--- src/rtl/reg_file_mp.sv ---
// reg_file_mp -- multi-port register file for the MIPS datapath.
//
// Provides NUM_RD combinational read ports with write-to-read bypass,
// NUM_WR write ports (higher port index wins on address collision),
// a hardwired zero register, asynchronous clearing of all state, and a
// per-register busy scoreboard used by decode for hazard detection.
//
// Ports:
//   CLK    in   clock, all state updates on the rising edge
//   RST_n  in   asynchronous active-low reset (clears registers and busy bits)
//   WE     in   per-port write enable                    [NUM_WR]
//   WA     in   write addresses, port k at [k*ADDR_WIDTH +: ADDR_WIDTH]
//   WD     in   write data,      port k at [k*DATA_WIDTH +: DATA_WIDTH]
//   RA     in   read addresses,  port j at [j*ADDR_WIDTH +: ADDR_WIDTH]
//   RD     out  read data,       port j at [j*DATA_WIDTH +: DATA_WIDTH]
//   RSV    in   reserve request, marks RSV_A busy at the edge
//   RSV_A  in   register to reserve
//   BUSY   out  busy status of register RA[j]           [NUM_RD]
//   TAP    out  stored value of register TAP_IDX (storage only, no bypass)
module reg_file_mp #(
    parameter int DATA_WIDTH = 32,
    parameter int DEPTH      = 32,
    parameter int ADDR_WIDTH = 5,
    parameter int NUM_RD     = 2,
    parameter int NUM_WR     = 2,
    parameter int TAP_IDX    = 16
) (
    input  logic                       CLK,
    input  logic                       RST_n,
    input  logic [NUM_WR-1:0]          WE,
    input  logic [NUM_WR*ADDR_WIDTH-1:0] WA,
    input  logic [NUM_WR*DATA_WIDTH-1:0] WD,
    input  logic [NUM_RD*ADDR_WIDTH-1:0] RA,
    output logic [NUM_RD*DATA_WIDTH-1:0] RD,
    input  logic                       RSV,
    input  logic [ADDR_WIDTH-1:0]      RSV_A,
    output logic [NUM_RD-1:0]          BUSY,
    output logic [DATA_WIDTH-1:0]      TAP
);

    localparam logic [ADDR_WIDTH-1:0] TAP_A = ADDR_WIDTH'(TAP_IDX);

    logic [DATA_WIDTH-1:0] regs_q [DEPTH];
    logic [DATA_WIDTH-1:0] regs_d [DEPTH];
    logic [DEPTH-1:0]      busy_q;
    logic [DEPTH-1:0]      busy_d;

    // Next state. Ports are applied in ascending order so the highest
    // enabled port wins a collision. Writes clear busy; a reservation is
    // applied last so a new producer supersedes a completing one.
    always_comb begin
        regs_d = regs_q;
        busy_d = busy_q;
        for (int k = 0; k < NUM_WR; k++) begin
            if (WE[k] && (WA[k*ADDR_WIDTH +: ADDR_WIDTH] != '0)) begin
                regs_d[WA[k*ADDR_WIDTH +: ADDR_WIDTH]] = WD[k*DATA_WIDTH +: DATA_WIDTH];
                busy_d[WA[k*ADDR_WIDTH +: ADDR_WIDTH]] = 1'b0;
            end
        end
        if (RSV && (RSV_A != '0)) begin
            busy_d[RSV_A] = 1'b1;
        end
    end

    always_ff @(posedge CLK or negedge RST_n) begin
        if (!RST_n) begin
            for (int i = 0; i < DEPTH; i++) begin
                regs_q[i] <= '0;
            end
            busy_q <= '0;
        end else begin
            for (int i = 0; i < DEPTH; i++) begin
                regs_q[i] <= regs_d[i];
            end
            busy_q <= busy_d;
        end
    end

    // Read ports: zero register first, then bypass from the highest
    // matching write port, then storage. A pending write to the address
    // hides its busy bit because the value is already on the bypass path.
    for (genvar j = 0; j < NUM_RD; j++) begin : g_rd
        logic [ADDR_WIDTH-1:0] ra;
        logic [DATA_WIDTH-1:0] rdata;
        logic                  hit;

        assign ra = RA[j*ADDR_WIDTH +: ADDR_WIDTH];

        always_comb begin
            rdata = regs_q[ra];
            hit   = 1'b0;
            for (int k = 0; k < NUM_WR; k++) begin
                if (WE[k] && (WA[k*ADDR_WIDTH +: ADDR_WIDTH] == ra)) begin
                    rdata = WD[k*DATA_WIDTH +: DATA_WIDTH];
                    hit   = 1'b1;
                end
            end
            if (ra == '0) begin
                rdata = '0;
            end
        end

        assign RD[j*DATA_WIDTH +: DATA_WIDTH] = rdata;
        assign BUSY[j] = (ra != '0) && !hit && busy_q[ra];
    end

    assign TAP = regs_q[TAP_A];

endmodule
--- config.mk ---
export PLATFORM = ihp-sg13g2
export DESIGN_NAME = reg_file_mp
export DESIGN_NICKNAME = d
export VERILOG_FILES = /design/src/rtl/reg_file_mp.sv
export SDC_FILE = /design/constraint.sdc
export NUM_CORES = 2
export LEC_CHECK = 0
export BUFFER_PORTS_ARGS = -buffer_cell sg13g2_buf_2
export CORE_MARGIN = 24
export CORE_UTILIZATION = 34
export CTS_CLUSTER_DIAMETER = 50
export CTS_CLUSTER_SIZE = 7
export DETAILED_ROUTE_END_ITERATION = 10
export GPL_TIMING_DRIVEN = 0
export PLACE_DENSITY = 0.54
export SETUP_SLACK_MARGIN = 0.1
export SYNTH_ARGS = -nofsm -noshare
export SYNTH_HDL_FRONTEND = slang
export SYNTH_SLANG_ARGS = --single-unit
export TNS_END_PERCENT = 10
--- constraint.sdc ---
create_clock -name CLK -period 2.7 [get_ports CLK]
set_input_delay 0.405 -clock CLK [delete_from_list [all_inputs] [get_ports CLK]]
set_output_delay 0.405 -clock CLK [all_outputs]
set_load 0.005 [all_outputs]
==> results.md <==
* Share of cells above drive strength 1 at 17.3%
* Peak supply drop at ~10 mV
* First DRT Iteration DRCs at 13366
* Hold Startpoint: WD[47]
* Multi-input gate area at 65700 um2
* RSZ-0062 raised after global routing: true
* Hold crit path type: in2reg
* Status: finished, violations left
* Register area at 50100 um2
* Number of distinct library cells after synthesis at 39
* Clock H-tree levels at 5
* Detailed Route WL at 728 mm
* Pre-CTS setup slack at -3.25 ns
* Die area at approximately 450000 um2
* DR vias/cell at 8.58
* Std-Cell Rows at 163
* Nets at 9668
* Post-detailed-route count of antenna-violating nets at 0
* Worst path cell trace: buf_16 > buf_8 > buf_4 > buf_2 > buf_1 > nor3_1 > or4_1 > nand3_1 > nor3_1 > o21ai_1 > buf_2
* Chip height at 668 um
* Cell Count Post-Placement at just over 9000
* DP Area at 139000 um2
* Final min period at 2.99 ns
* Worst path bufs/invs at 6
* Failing checks: max-fanout violations, negative setup slack
* Clock buffer depth at 4
* CP startpoint: RA[9]
* Post-Route Utilization at between 40 and 50%
* Tapcells at 0
* Syn Inst Count at ~8000
* Gr ovfl total at 0
* Max-fanout violation count at 1
* Total CTS buffers at 260
* Worst path max stage delay at about 0.54 ns
* # Max-Cap Violations at 0
* Syn avg cell area at approximately 16 um2
* Synth Flop Type: dfrbpq_1
* Sink Count at 1023
* Top delay family on crit path: buffers and inverters
* Number of port buffers at 100
* Post-route setup slack at -0.286 ns
* Layout fillers at 22859
* DRT Pass-1 Iters at 9
* Final hold vios at 0
* Synthesized area at 131000 um2
* Clock Root Buffer: buf_16
* RePlAce Congestion at 0.799
* Pwr dens at 392 nW/um2
* Largest net degree at the start of global routing at 17
* Most common cell after layout, fill and taps aside: buf_1
* Req. time, crit path at 2.30 ns
* Initial antenna violation count at 19
* Slew headroom at 72.1%
* TNS Setup at -2.55 ns
* Syn nets at a little over 8000
* Fmax achieved at 335 MHz
* Detailed Place HPWL at roughly 600 mm
* Worst R2R Start: TAP[19]
* WS Path Type: in2out
* FF+latch count, synth at between 1000 and 1500
* Clk Latency, worst-skew pair at 0.46 ns
* CP max stage cell: o21ai_1
* Final std cells w/o fill at 9761
* FF-to-FF setup slack at 1.81 ns
* Register area share after synthesis at 38.3%
* CP Max Fanout at 8
* P_leak at 15.1 uW
* Most frequent cells in the layout: buf_1, o21ai_1, a21oi_1
* CTS tree: done
* Total Routing Usage GR at approximately a fifth
* Worst slew pin tran at 0.701 ns
* Tcrit/Tclk final at 111%
* Slew Viols, Final at 0
* Core ar. at 382000 um2
* DRC Markers at 0
* Global-route wire length before repair at 897 mm
* Chip width at 668 um
* Initial Util at 34.3%
* Worst Path Arrival at ~2.6 ns
* Warnings from Yosys at 1
* # hold bufs at CTS at 0
* # setup viols final at 29
* Total number of vias at 83749
* Wire per inst at 74.5 um
* P&R area growth vs syn at 24.1%
* Crit. End Element: output pin
* Design Area, Final at 162000 um2
* Startpoint Class: input pin
* Clock Pin Slew Worst Setup and Hold Paths at 0.03 ns
* Vias in the first global route at a little over 70000
* I/O pin total at 192
* Worst Skew at 0 ns
[kinds of logic (layout without fill, tap and decap cells)]
| kind of cell | after synthesis | after routing | share of synthesized area (%) |
|---|---|---|---|
| AND/OR/NAND/NOR | 2816 | 2816 | 18.1 |
| AO/OA/AOI/OAI | 2487 | 2487 | 17.7 |
| XOR/XNOR | 20 | 20 | 0.222 |
| buffers and inverters | 1083 | 2813 | 11.8 |
| multiplexers | 584 | 584 | 13.9 |
| flip-flops | 1023 | 1023 | 38.3 |
| other | 0 | 18 | 0 |
[synthesized netlist by cell type (all sizes together), types with 8 or more instances]
master     n  share of area (%)
a21o      11               0.11
a21oi   1128                7.8
a221oi    54               0.60
a22oi    153                1.3
and2     124               0.86
and4       9               0.10
buf     1063                 12
dfrbpq  1023                 38
inv       20              0.086
mux2     204                2.8
mux4     380                 11
nand2   1028                5.7
nand2b   155                1.1
nand3     69               0.48
nand4     60               0.50
nor2     312                1.9
nor2b    904                6.3
nor3      49               0.36
nor4      31               0.31
o21ai   1141                7.9
or2       52               0.36
or4        8              0.089
xor2      16               0.18
[worst register-to-register path: stages (launching register included)]
cell and delay (ns):
dfrbpq_1 0.42, nor2b_1 0.18, a21oi_1 0.05, o21ai_1 0.10
[routing by layer]
metal / share of wire [%] / routed length [um] / vias up / GRT usage, %
Metal2: 36 / 262000 / 40171 / 40.0
Metal3: 39 / 286000 / 9134 / 29.6
Metal1: - / - / 32601 / -
Metal5: 3.3 / 23900 / - / 1.19
Metal4: 21 / 156000 / 1843 / 11.8
[flip-flops by register name, summed over array words and instances, names as in the netlist]
name and cells:
busy_q 31, regs_q 960, TAP 32
[metrics by stage]
step                total power (uW)  hold slack, ns
floorplan                      33500           0.272
global placement               38800           0.284
detailed placement             38600           0.292
CTS                            62300          0.0500
global route                   64300          0.0337
finish                         63600           0.171
[cell type report]
cell class / instances / share of cell area [%]
clock buffers: 321 / 8.45
clock inverters: 110 / 0.491
multi-input cells: 5907 / 40.4
repair buffers: 1299 / 9.02
plain buffers: 1063 / 10.6
diodes: 18 / 0.0603
flip-flops and latches: 1023 / 30.8
inverters: 20 / 0.0704
[path summary, 6_finish.rpt]
check	end	depth (start not counted)
max in group asynchronous	regs_q[50]	6
worst min-delay path	regs_q[911]	3
worst min register to register	busy_q[22]	2
worst max-delay path	RD[51]	11
worst max register to register	TAP[19]	3
min in group asynchronous	regs_q[944]	4
[power breakdown]
part           internal [uW]  switching [uW]
logic                   5660            6510
clock network          16400            7170
registers              25300            2560
total                  47400           16200
[what timing repair did]
item,CTS,global route
pin swaps,110,63
resized for setup,789,76
endpoints found under the setup margin,66,65
setup buffers,103,67
gates cloned,0,0
No activity file was read; power rests on OpenSTA's default activity.
